[src/rtl/branch_resolve_unit.sv]
// branch_resolve_unit: resolves one branch/jump per handshake and returns a
// single redirect (taken flag plus next PC) to fetch. Conditional branches are
// evaluated by an external comparison unit driven through compSelect/compA/compB,
// with its registered result read back on compResult one cycle later.
// Optional build macro BRANCH_STATS_EN enables the branch/taken statistics counters.
module branch_resolve_unit #(
  parameter int dataWidth   = 32,
  parameter int selectWidth = 4
) (
  input  logic                   clk,
  input  logic                   reset,
  input  logic                   brValid,
  output logic                   brReady,
  input  logic                   isJal,
  input  logic                   isJalr,
  input  logic [2:0]             funct3,
  input  logic [dataWidth-1:0]   pc,
  input  logic [dataWidth-1:0]   rs1Val,
  input  logic [dataWidth-1:0]   rs2Val,
  input  logic [dataWidth-1:0]   imm,
  input  logic                   flush,
  output logic [selectWidth-1:0] compSelect,
  output logic [dataWidth-1:0]   compA,
  output logic [dataWidth-1:0]   compB,
  input  logic [dataWidth-1:0]   compResult,
  output logic                   redirectValid,
  input  logic                   redirectReady,
  output logic                   taken,
  output logic                   illegal,
  output logic                   misaligned,
  output logic [dataWidth-1:0]   redirectTarget,
  output logic [dataWidth-1:0]   linkValue,
  output logic [31:0]            branchCount,
  output logic [31:0]            takenCount
);

  typedef enum logic [1:0] {IDLE, ISSUE, CAPTURE, RESOLVE} state_t;

  state_t               state_reg;
  logic [dataWidth-1:0] br_target_reg;  // pc+imm, used if the branch is taken
  logic                 cond_reg;       // in-flight instruction is a legal conditional branch

  // Only bit 0 of the comparison result carries the condition.
  logic comp_upper_unused;
  assign comp_upper_unused = |compResult[dataWidth-1:1];

  localparam logic [dataWidth-1:0] FOUR     = dataWidth'(4);
  localparam logic [dataWidth-1:0] LSB_MASK = {{(dataWidth-1){1'b1}}, 1'b0};

  logic [dataWidth-1:0] seq_pc;
  logic [dataWidth-1:0] jal_target;
  logic [dataWidth-1:0] jalr_target;
  logic                 f3_legal;
  logic [selectWidth-1:0] f3_select;

  assign seq_pc      = pc + FOUR;
  assign jal_target  = pc + imm;
  assign jalr_target = (rs1Val + imm) & LSB_MASK;
  assign f3_legal    = (funct3[2:1] != 2'b01);

  // Map the branch funct3 onto the comparison unit's select codes.
  always_comb begin
    f3_select = '0;
    case (funct3)
      3'b000:  f3_select = selectWidth'(0);
      3'b001:  f3_select = selectWidth'(1);
      3'b100:  f3_select = selectWidth'(2);
      3'b101:  f3_select = selectWidth'(5);
      3'b110:  f3_select = selectWidth'(6);
      3'b111:  f3_select = selectWidth'(7);
      default: f3_select = '0;
    endcase
  end

  // A flush in IDLE must block acceptance in the same cycle.
  assign brReady = (state_reg == IDLE) && !flush;

  logic handshake;
  assign handshake = (state_reg == RESOLVE) && redirectReady;

  // Control FSM with all result and comparison-interface outputs registered.
  always_ff @(posedge clk) begin
    if (reset) begin
      state_reg      <= IDLE;
      br_target_reg  <= '0;
      cond_reg       <= 1'b0;
      compSelect     <= '0;
      compA          <= '0;
      compB          <= '0;
      redirectValid  <= 1'b0;
      taken          <= 1'b0;
      illegal        <= 1'b0;
      misaligned     <= 1'b0;
      redirectTarget <= '0;
      linkValue      <= '0;
    end else begin
      case (state_reg)
        IDLE: begin
          if (brValid && !flush) begin
            linkValue     <= seq_pc;
            br_target_reg <= jal_target;
            if (isJalr) begin
              cond_reg       <= 1'b0;
              taken          <= 1'b1;
              illegal        <= 1'b0;
              redirectTarget <= jalr_target;
              misaligned     <= jalr_target[1];
              redirectValid  <= 1'b1;
              state_reg      <= RESOLVE;
            end else if (isJal) begin
              cond_reg       <= 1'b0;
              taken          <= 1'b1;
              illegal        <= 1'b0;
              redirectTarget <= jal_target;
              misaligned     <= jal_target[1];
              redirectValid  <= 1'b1;
              state_reg      <= RESOLVE;
            end else if (!f3_legal) begin
              cond_reg       <= 1'b0;
              taken          <= 1'b0;
              illegal        <= 1'b1;
              redirectTarget <= seq_pc;
              misaligned     <= 1'b0;
              redirectValid  <= 1'b1;
              state_reg      <= RESOLVE;
            end else begin
              cond_reg       <= 1'b1;
              taken          <= 1'b0;
              illegal        <= 1'b0;
              redirectTarget <= seq_pc;
              misaligned     <= 1'b0;
              compSelect     <= f3_select;
              compA          <= rs1Val;
              compB          <= rs2Val;
              state_reg      <= ISSUE;
            end
          end
        end
        ISSUE: begin
          // Operands are presented for exactly one cycle.
          compSelect <= '0;
          compA      <= '0;
          compB      <= '0;
          state_reg  <= flush ? IDLE : CAPTURE;
        end
        CAPTURE: begin
          if (flush) begin
            state_reg <= IDLE;
          end else begin
            taken          <= compResult[0];
            redirectTarget <= compResult[0] ? br_target_reg : linkValue;
            misaligned     <= compResult[0] & br_target_reg[1];
            redirectValid  <= 1'b1;
            state_reg      <= RESOLVE;
          end
        end
        RESOLVE: begin
          if (redirectReady || flush) begin
            redirectValid <= 1'b0;
            state_reg     <= IDLE;
          end
        end
        default: state_reg <= IDLE;
      endcase
    end
  end

`ifdef BRANCH_STATS_EN
  logic [31:0] branch_count_reg;
  logic [31:0] taken_count_reg;

  // Count completed redirects of legal conditional branches (handshake wins over flush).
  always_ff @(posedge clk) begin
    if (reset) begin
      branch_count_reg <= '0;
      taken_count_reg  <= '0;
    end else if (handshake && cond_reg) begin
      branch_count_reg <= branch_count_reg + 32'd1;
      if (taken) taken_count_reg <= taken_count_reg + 32'd1;
    end
  end

  assign branchCount = branch_count_reg;
  assign takenCount  = taken_count_reg;
`else
  logic handshake_unused;
  assign handshake_unused = handshake & cond_reg;
  assign branchCount = '0;
  assign takenCount  = '0;
`endif

endmodule

[config.mk]
export PLATFORM = asap7
export DESIGN_NAME = branch_resolve_unit
export DESIGN_NICKNAME = d
export VERILOG_FILES = /design/src/rtl/branch_resolve_unit.sv
export SDC_FILE = /design/constraint.sdc
export NUM_CORES = 1
export LEC_CHECK = 0
export BUFFER_PORTS_ARGS = -buffer_cell BUFx2_ASAP7_75t_R
export CAP_MARGIN = 0
export CORE_MARGIN = 1
export CORE_UTILIZATION = 42
export CORNER = TC
export DETAILED_ROUTE_END_ITERATION = 7
export PLACE_DENSITY_LB_ADDON = 0.25
export SLEW_MARGIN = 15
export SYNTH_ARGS = -nofsm -noshare
export SYNTH_HDL_FRONTEND = slang
export SYNTH_SLANG_ARGS = --single-unit
[constraint.sdc]
# times in ps, capacitances in fF
create_clock -name clk -period 375 [get_ports clk]
set_input_delay 75 -clock clk [delete_from_list [all_inputs] [get_ports clk]]
set_output_delay 75 -clock clk [all_outputs]
set_load 5 [all_outputs]
; Word level (Yosys, flattened, before mapping)
; Index checks and enable logic that the tools add are counted.
[word_totals]
regBits = 170
elab_cells = 94
input_bits = 170
out_inout_bits = 201
[classes]
mux = 50
eq_ne = 16
n_reduce_logical = 13
bitwise = 1
addsub = 3
[op_table]
columns = operator, count
row1 = 32-bit 2-to-1 mux, 13
row2 = 32-bit case mux with 2 select lines, 3
row3 = 32-bit adder, 2
row4 = 32-bit by 3-bit adder with 32-bit output (second input constant), 1
row5 = 1-bit 2-to-1 mux, 17
row6 = 4-bit 2-to-1 mux, 4
row7 = 3-bit case mux with 5 select lines, 1
row8 = 2-bit 2-to-1 mux, 7
row9 = 3-bit == test (second input constant), 4
row10 = 5-bit AND reduction, 2
row11 = 2-bit != test (second input constant), 4
row12 = 2-bit case mux with 4 select lines, 1
row13 = 4-bit case mux with 2 select lines, 1
row14 = 2-bit by 1-bit != test with 1-bit output (second input constant), 3
row15 = 2-bit == test (second input constant), 2
row16 = 4-bit != test (second input constant), 1
row17 = 1-bit case mux with 2 select lines, 2
row18 = 2-bit AND reduction, 2
row19 = 2-bit nonzero test, 2
row20 = 3-bit by 1-bit == test with 1-bit output (second input constant), 1
row21 = 1-bit case mux with 3 select lines, 1
row22 = 3-bit AND reduction, 1
row23 = 3-bit nonzero test, 1
row24 = 2-bit by 1-bit == test with 1-bit output (second input constant), 1
row25 = 5 further kinds, 6

; Depth between registers and ports, before layout
; Gate-level depths: netlist of the first run.
[depth]
word_depth = 7
ltp_mapped = 11
ltp_nobuf = 11

; Worst setup path after synthesis of the first run
; Ideal clock, no wire load.
[synth_path]
kind = in2reg
from = input port pc[3]
to = register redirectTarget[31]
path_buffers = 1
t_required_ps = 354.6
setup_slack_ps = -24.7
stages = 10
arrival_ps = 379.3
setup_ps = 20.4
cell_sequence = BUFx6f AND5x2 AND4x2 AND5x2 AND3x2 AND3x1 XOR2x1 AO21x1 AO221x1 AO32x2
[synth_between]
elab_chain_len = 5
word_cells_on_any_way = 6
cone_classes = 2 x add/sub / 4 x mux
[synth_lines]
columns = item, line_no
row1 = start: declaration, 17  ; input logic [dataWidth-1:0] pc,
row2 = 32-bit by 3-bit adder with 32-bit output / 32-bit adder (equally long branches), "56, 57"
row3 = 32-bit 2-to-1 mux (*), 110  ; end else if (isJal) begin
row4 = 32-bit 2-to-1 mux (*), 102  ; if (isJalr) begin
row5 = 32-bit 2-to-1 mux (*), 99  ; if (brValid && !flush) begin
row6 = 32-bit case mux with 2 select lines (*), 97  ; case (state_reg)
row7 = end signal: assignment, 106  ; redirectTarget <= jalr_target;
row8 = end signal: assignment, 114  ; redirectTarget <= jal_target;
row9 = end signal: assignment, 122  ; redirectTarget <= seq_pc;
row10 = end: declaration, 31  ; output logic [dataWidth-1:0] redirectTarget,
; Every way passes the cells marked *; elsewhere a longest branch is shown, timed or not. The select of a mux whose other input is x is not followed.
; A chain may end at the register's enable or synchronous reset.

; Worst setup path in the final report of the first run
[layout_path]
from = input port imm[0]
to = register redirectTarget[22]
[layout_between]
elab_chain_len = 5
word_cells_on_any_way = 6
cone_classes = 2 x add/sub / 4 x mux
[layout_lines]
columns = item, line_no
row1 = start: declaration, 20  ; input logic [dataWidth-1:0] imm,
row2 = 32-bit adder, 57  ; assign jal_target = pc + imm;
row3 = 32-bit 2-to-1 mux, 110
row4 = 32-bit 2-to-1 mux (*), 102
row5 = 32-bit 2-to-1 mux (*), 99
row6 = 32-bit case mux with 2 select lines (*), 97
; Marks and branches as above.

==> results by group, run 1 <==
Floorplan
  – Die Ht: 23.7 µm
  – DIE AREA: 563 µm²
  – Num ports: 371
  – Initial cell density of the core: 42.4%
  – Die Wd: 23.7 µm
  – CORE AREA: 468 µm²
  – Cell row count: 80

Yosys
  – Mapped Area: 198 µm²
  – Top cells by area, synth: DFFHQNx1 25%, OA211x2 11%, XOR2x2 7.8%
  – Yosys top cell by area: DFFHQNx1
  – Syn avg cell area: 0.118 µm²
  – Ys async rst share: 0%
  – Top FF cell, synth: DFFHQNx1
  – Seq cells post-synth: 169
  – Synth Warn #: 1
  – Post-Syn Instances: 1682
  – Register area share after synthesis: 24.8%
  – Synth cell types: 46
  – Share of the synthesized area in the top cell type: 24.8%

Clocking
  – Post-CTS Hold Fix Bufs: 0
  – Clock H-tree levels: 4
  – Setup bufs post-CTS: 0
  – CTS tree: done
  – PostCTS Resize Cnt: 0
  – Maximum clock insertion buffer count: 2
  – Worst-skew pair later-pin latency: 83 ps
  – CTS sink cnt: 169
  – Clk slew on worst S/H paths: 16 ps
  – Total CTS buffers: 17
  – CTS root buffer: BUFx8

Setup path
  – Crit end category: register
  – Worst Path Required: 437 ps
  – Reg-to-reg setup timing slack: 36 ps
  – RR Startpoint: state_reg[0]
  – Slowest Stage Delay on Critical Path: 36 ps
  – Crit path max fanout: 4
  – R2R cell count: 5
  – CP Launch Type: input pin
  – Crit path top cell by count: OA211x2
  – Reg2reg end: linkValue[8]
  – Worst-path cell chain: BUFx2 -> AND2x4 -> FAx1 -> INVx1 -> MAJx2 -> OA211x2 -> OA211x2 -> OA21x2 -> AO21x1 -> XOR2x2 -> AO221x1 -> AO32x1
  – Worst Setup Path Type: in -> reg
  – Slowest CP cell: XOR2x2
  – WP data arrival: 410 ps

Power
  – Internal: 1.39 mW
  – Leakage: 223 nW
  – Sequential power share: 30.1%
  – Worst vdd ir: 5190 µV
  – Gate power share: 36.4%
  – Net Sw Frac: 31.2%
  – PD cells: 8290 nW/µm²
  – Clock power frac: 33.5%
  – Switch Pwr: 0.631 mW

Drt
  – Via count: 16600
  – ANT nets after route: 0
  – WL final: 5590 µm
  – WL/cell: 2.45 µm
  – Initial drt markers: 334
  – DR vias/cell: 7.28
  – TritonRoute pass-1 iters: 4
  – # DRC: 0

GRT
  – Pin count of the biggest net entering global routing: 70
  – Grt total ovfl: 0
  – First-pass GRT wire length: 8280 µm
  – Total GRT Usage: 11.8%
  – Number of global-route vias before repair: 15300

Timing
  – Final hold vios: 0
  – Slew @ Worst Pin: 131 ps
  – Max_slew headroom: 59.2%
  – Period utilization: 92.7%
  – Final setup vio count: 0
  – Max-slew violation count: 0
  – RSZ-0062 raised after global routing: no
  – Worst Skew: 7.35 ps
  – Setup TNS: 0 ps
  – WHS: 23.1 ps
  – Minimum clock period: 348 ps
  – Fmax: 2880 MHz

Min path
  – Worst Hold Depth: 2
  – Hold Path Class: in -> reg
  – Worst Hold End: compB[21]
  – Hold_sp: rs2Val[21]

Place
  – Port Buf Inserts: 274
  – Final HPWL DP: 4560 µm
  – Global placer's final weighted congestion: 0.601

Run status
  – Outcome: finished, final reports clean

Final layout
  – Most frequent cells in the layout: 275 x BUFx2, 229 x BUFx3, 187 x OA211x2
  – Nets: 2277
  – Antenna fix cells: 0
  – Area grow syn2layout: 22.9%
  – Commonest non-fill, non-tap cell in the layout: BUFx2
  – Fraction of layout cells with a size suffix above 1: 56.4%

Job
  – Max-Cap Viols: 0
[power by group through the flow]
| stage | sequential, mW | clock (mW) | combinational [mW] |
|---|---|---|---|
| 6_report | 0.607 | 0.677 | 0.736 |
| 3_5_place_dp | 0.623 | 0 | 0.734 |
| 3_3_place_gp | 0.623 | 0 | 0.730 |
| 4_1_cts | 0.608 | 0.684 | 0.735 |
| 2_1_floorplan | 0.620 | 0 | 0.545 |
| 5_1_grt | 0.608 | 0.703 | 0.766 |
[Yosys cell counts, drive strengths merged (2+ instances only)]
cell	number
OA211	187
BUF	179
INV	173
DFFHQN	169
NAND2	164
AO21	138
AND2	123
XOR2	98
OR2	67
AND3	53
XNOR2	51
OA21	49
MAJ	47
AO221	31
AND4	26
AOI21	20
NOR2	17
AO32	13
OR3	13
AOI211	8
OA22	7
OAI21	7
AND5	5
AO22	5
NAND3	5
OR4	5
AO31	4
OAI22	4
AO222	2
AOI22	2
FA	2
OA31	2
[cell families after synthesis]
group / synth area share (%)
other cells: 0.0221
xor+xnor: 12.1
compound gates: 27.5
fa+ha+maj: 3.32
simple gates: 21.8
buf+inv: 10.4
flops: 24.8
[per-stage QoR]
stage	total power, mW	setup WS [ps]	instance area (µm²)	util, %	std cells
2_1_floorplan	1.16	-10.2	202	-	1746
3_3_place_gp	1.35	-53.7	235	50.3	2246
3_5_place_dp	1.36	-55.7	235	50.3	2246
4_1_cts	2.03	32.0	244	52.1	2278
5_1_grt	2.08	23.2	244	52.1	2278
6_report	2.02	27.4	244	52.1	2278
[cell type report]
cell class                      instances  area, µm²
Clock buffer                           25       7.33
Clock inverter                          7       1.14
Fill cell                            2584        224
Inverter                              173       7.58
Multi-Input combinational cell       1160        129
Sequential cell                       169       49.3
Tap cell                              160       4.67
Tie cell                               65       2.84
Timing Repair Buffer                  519       42.3
[worst max-delay path, delay by kind of cell]
| family | cells | cell delay, ps |
|---|---|---|
| fa+ha+maj | 2 | 61 |
| xor+xnor | 1 | 36 |
| compound gates | 6 | 174 |
| buf+inv | 2 | 38 |
| simple gates | 1 | 23 |
[worst max-delay path by stage]
stage	from	endpoint	slack, ps
after CTS	imm[0]	redirectTarget[20]	32
after global routing	imm[0]	redirectTarget[22]	23
after detailed placement	imm[0]	redirectTarget[22]	-56
after global placement	imm[0]	redirectTarget[22]	-54
final	imm[0]	redirectTarget[22]	27
after floorplan	imm[0]	redirectTarget[20]	-10
[routing by layer]
layer | GRT usage, % | routed length (µm) | vias to the layer above
M3 | 21.6 | 2460 | 1039
M4 | 5.69 | 693 | 218
M7 | 0 | 0 | -
M1 | - | - | 6481
M2 | 26.6 | 2150 | 8854
M6 | 0 | 0 | 0
M5 | 4.33 | 284 | 0
(Power assumes the default switching activity.)
==> run 2, diff against run 1 <==
--- a/config.mk
+++ b/config.mk
@@ -5,6 +5,7 @@
 export SDC_FILE = /design/constraint.sdc
 export NUM_CORES = 1
 export LEC_CHECK = 0
+export ABC_AREA = 1
 export BUFFER_PORTS_ARGS = -buffer_cell BUFx2_ASAP7_75t_R
 export CAP_MARGIN = 0
 export CORE_MARGIN = 1
==> run 2 against run 1 <==
Compared with the run above: combinational power shrank 2%; synthesized area increased by 8.5%; synthesized cell count grew 13%; clock skew barely moved; clock power fell by 3.2%; via count increased by 2.0%; largest power group unchanged; critical path depth decreased by 4; critical path type is now reg -> reg; global-route usage shrank 0.39 points.
==> results by group, run 2 <==
Power
  – Switch Pwr: 0.696 mW
  – Clock power frac: 33.1%
  – PD cells: 7970 nW/µm²
  – Sequential power share: 30.4%
  – Gate power share: 36.4%
  – Net Sw Frac: 35.2%
  – Leakage: 218 nW
  – Worst vdd ir: 3830 µV
  – Internal: 1.28 mW

Clocking
  – PostCTS Resize Cnt: 0
  – Clock H-tree levels: 4
  – Maximum clock insertion buffer count: 2
  – CTS root buffer: BUFx8
  – Total CTS buffers: 17
  – Worst-skew pair later-pin latency: 83 ps
  – Setup bufs post-CTS: 0
  – CTS tree: done
  – Post-CTS Hold Fix Bufs: 0
  – CTS sink cnt: 169
  – Clk slew on worst S/H paths: 15 ps

Yosys
  – Most frequent cells after synthesis: 274 x INVx1, 187 x AOI21x1, 169 x AO21x1, 169 x DFFHQNx1, 154 x AND2x2
  – Top FF cell, synth: DFFHQNx1
  – Synth cell types: 47
  – Yosys top cell by area: DFFHQNx1
  – Ys async rst share: 0%
  – Syn avg cell area: 0.113 µm²
  – Post-Syn Instances: 1899
  – Xor/xnor cell area share of the yosys netlist: 9.09%
  – Synth Warn #: 1
  – Seq cells post-synth: 169
  – Adder-cell area share of the yosys netlist: 0.190%
  – Post-synthesis compound-gate area fraction: 33.3%
  – Simple-gate area share of the yosys netlist: 22.6%
  – Register area share after synthesis: 22.9%
  – Share of the synthesized area in the top cell type: 22.9%
  – Largest family of logic cells by synthesized area: compound AO/OA/AOI/OAI gates
  – Most instantiated library cell after synthesis: INVx1
  – Mapped Area: 215 µm²
  – Top cells by area, synth: DFFHQNx1 23%, AOI21x1 10%, AO21x1 6.9%

Final layout
  – Final core utilization: 49.1%
  – Final Cell Area: 248 µm²
  – Nets: 2382
  – Area grow syn2layout: 15.4%
  – Commonest non-fill, non-tap cell in the layout: BUFx2
  – Antenna fix cells: 0
  – Most frequent cells in the layout: 274 x BUFx2, 272 x INVx1, 187 x AOI21x1
  – Fraction of layout cells with a size suffix above 1: 39.6%
  – Fillers: 2786

Setup path
  – Worst Path Required: 434 ps
  – WP data arrival: 392 ps
  – RR Startpoint: state_reg[0]
  – Reg-to-reg setup timing slack: 42 ps
  – WP buf/inv: 3
  – CP Launch Type: register
  – Delay-heaviest family, CP: buffers and inverters
  – Worst Setup Path Type: reg -> reg
  – Slowest Stage Delay on Critical Path: 77 ps
  – R2R cell count: 8
  – Crit end category: register
  – Slowest CP cell: DFFHQNx1
  – Crit path max fanout: 17
  – Worst-path cell chain: INVx1 -> NOR2x1 -> INVx1 -> NOR2x1 -> BUFx6f -> AOI221x1 -> OAI21x1 -> AOI21x1
  – Reg2reg end: redirectTarget[31]

Drt
  – TritonRoute pass-1 iters: 4
  – Initial drt markers: 239
  – DR vias/cell: 7.08
  – ANT nets after route: 0
  – WL/cell: 2.40 µm
  – # DRC: 0
  – Via count: 16900
  – WL final: 5740 µm

GRT
  – Pin count of the biggest net entering global routing: 77
  – Grt total ovfl: 0
  – Number of global-route vias before repair: 15600
  – First-pass GRT wire length: 8580 µm
  – Total GRT Usage: 11.4%

Place
  – Final HPWL DP: 4830 µm
  – Port Buf Inserts: 274
  – Global placer's final weighted congestion: 0.611
  – Post-detailed-placement cell area: 240 µm²

Timing
  – Final setup vio count: 0
  – Final hold vios: 0
  – Max-slew violation count: 0
  – Minimum clock period: 333 ps
  – Slew @ Worst Pin: 219 ps
  – Worst Skew: 7.36 ps
  – RSZ-0062 raised after global routing: no
  – Max_slew headroom: 31.6%
  – Period utilization: 88.9%
  – Fmax: 3000 MHz

Min path
  – Worst Hold End: compB[11]
  – Hold Path Class: in -> reg
  – Worst Hold Depth: 2
  – Hold_sp: rs2Val[11]

Run status
  – Outcome: finished, final reports clean

Floorplan
  – Die Ht: 24.6 µm
  – Num ports: 371
  – CORE AREA: 506 µm²
  – Die Wd: 24.6 µm
  – DIE AREA: 607 µm²
  – Initial cell density of the core: 42.5%
  – Cell row count: 83

Job
  – Max-Cap Viols: 0
run 2: changes by cell type after synthesis, moves of 32 or more:
| cell | before | now |
|---|---|---|
| NAND2x1 | 164 | 132 |
| NOR2x1 | 17 | 105 |
| MAJx2 | 47 | 0 |
| BUFx2 | 176 | 128 |
| OA21x2 | 49 | 139 |
| OAI21x1 | 7 | 115 |
| OA211x2 | 187 | 13 |
| AOI21x1 | 20 | 187 |
| INVx1 | 173 | 274 |
| OR2x2 | 67 | 7 |
run 2: cells by family (layout without fill, tap and decap cells):
kind of cell,Yosys count,after routing
DFF,169,169
buffers and inverters,435,694
xor gates and xnor gates,121,121
adders and majority gates,2,2
AOI/OAI and AO/OA,660,660
other,1,65
and+or+nand+nor,511,511
run 2: worst reg2reg max path, stage by stage (launching register included):
cell and delay, ps:
DFFHQNx1 77, INVx1 27, NOR2x1 18, INVx1 18, NOR2x1 50, BUFx6f 50, AOI221x1 31, OAI21x1 22
AOI21x1 15
run 2: how the worst max path moves through the flow:
stage	start	to	slack [ps]	cells past startpoint
final	state_reg[0]	redirectTarget[31]	42	8
after detailed placement	imm[0]	redirectTarget[22]	-22	15
after CTS	state_reg[0]	brReady	50	3
after global routing	state_reg[0]	redirectTarget[29]	35	8
after global placement	imm[0]	redirectTarget[22]	-22	15
after floorplan	pc[0]	redirectTarget[22]	21	14
run 2: metrics by stage:
stage / power [mW] / setup TNS, ps / worst slack [ps] / hold slack [ps] / std cells
finish: 1.98 / 0 / 41.7 / 14.3 / 2388
detailed placement: 1.34 / -143 / -22.5 / 53.1 / 2357
CTS: 1.98 / 0 / 49.9 / 10.1 / 2388
global placement: 1.33 / -120 / -21.6 / 52.6 / 2357
floorplan: 1.19 / 0 / 21.0 / 51.4 / 1963
global route: 2.04 / 0 / 35.3 / 6.41 / 2388
run 2: power groups by stage:
stage	clock (mW)	sequential (mW)	combinational, mW
final	0.655	0.602	0.721
after floorplan	0	0.614	0.577
after detailed placement	0	0.617	0.719
after CTS	0.661	0.602	0.721
after global routing	0.682	0.602	0.753
after global placement	0	0.617	0.716
run 2: routing by layer:
metal | global-route usage, % | wire length [µm]
M2 | 26.8 | 2300
M3 | 21.2 | 2580
M4 | 3.92 | 581
M5 | 4.19 | 285
M6 | 0 | 1
M7 | 0 | 0
run 2: area by class of cell:
type,count,area (µm²),area share [%]
inverters,283,12.5,5.05
flip-flops and latches,169,49.3,19.9
multi-input cells,1294,140,56.6
tie cells,65,2.84,1.15
well taps,166,4.84,1.95
repair buffers,380,29.9,12.1
clock buffers,24,6.94,2.80
clock inverters,7,1.39,0.558
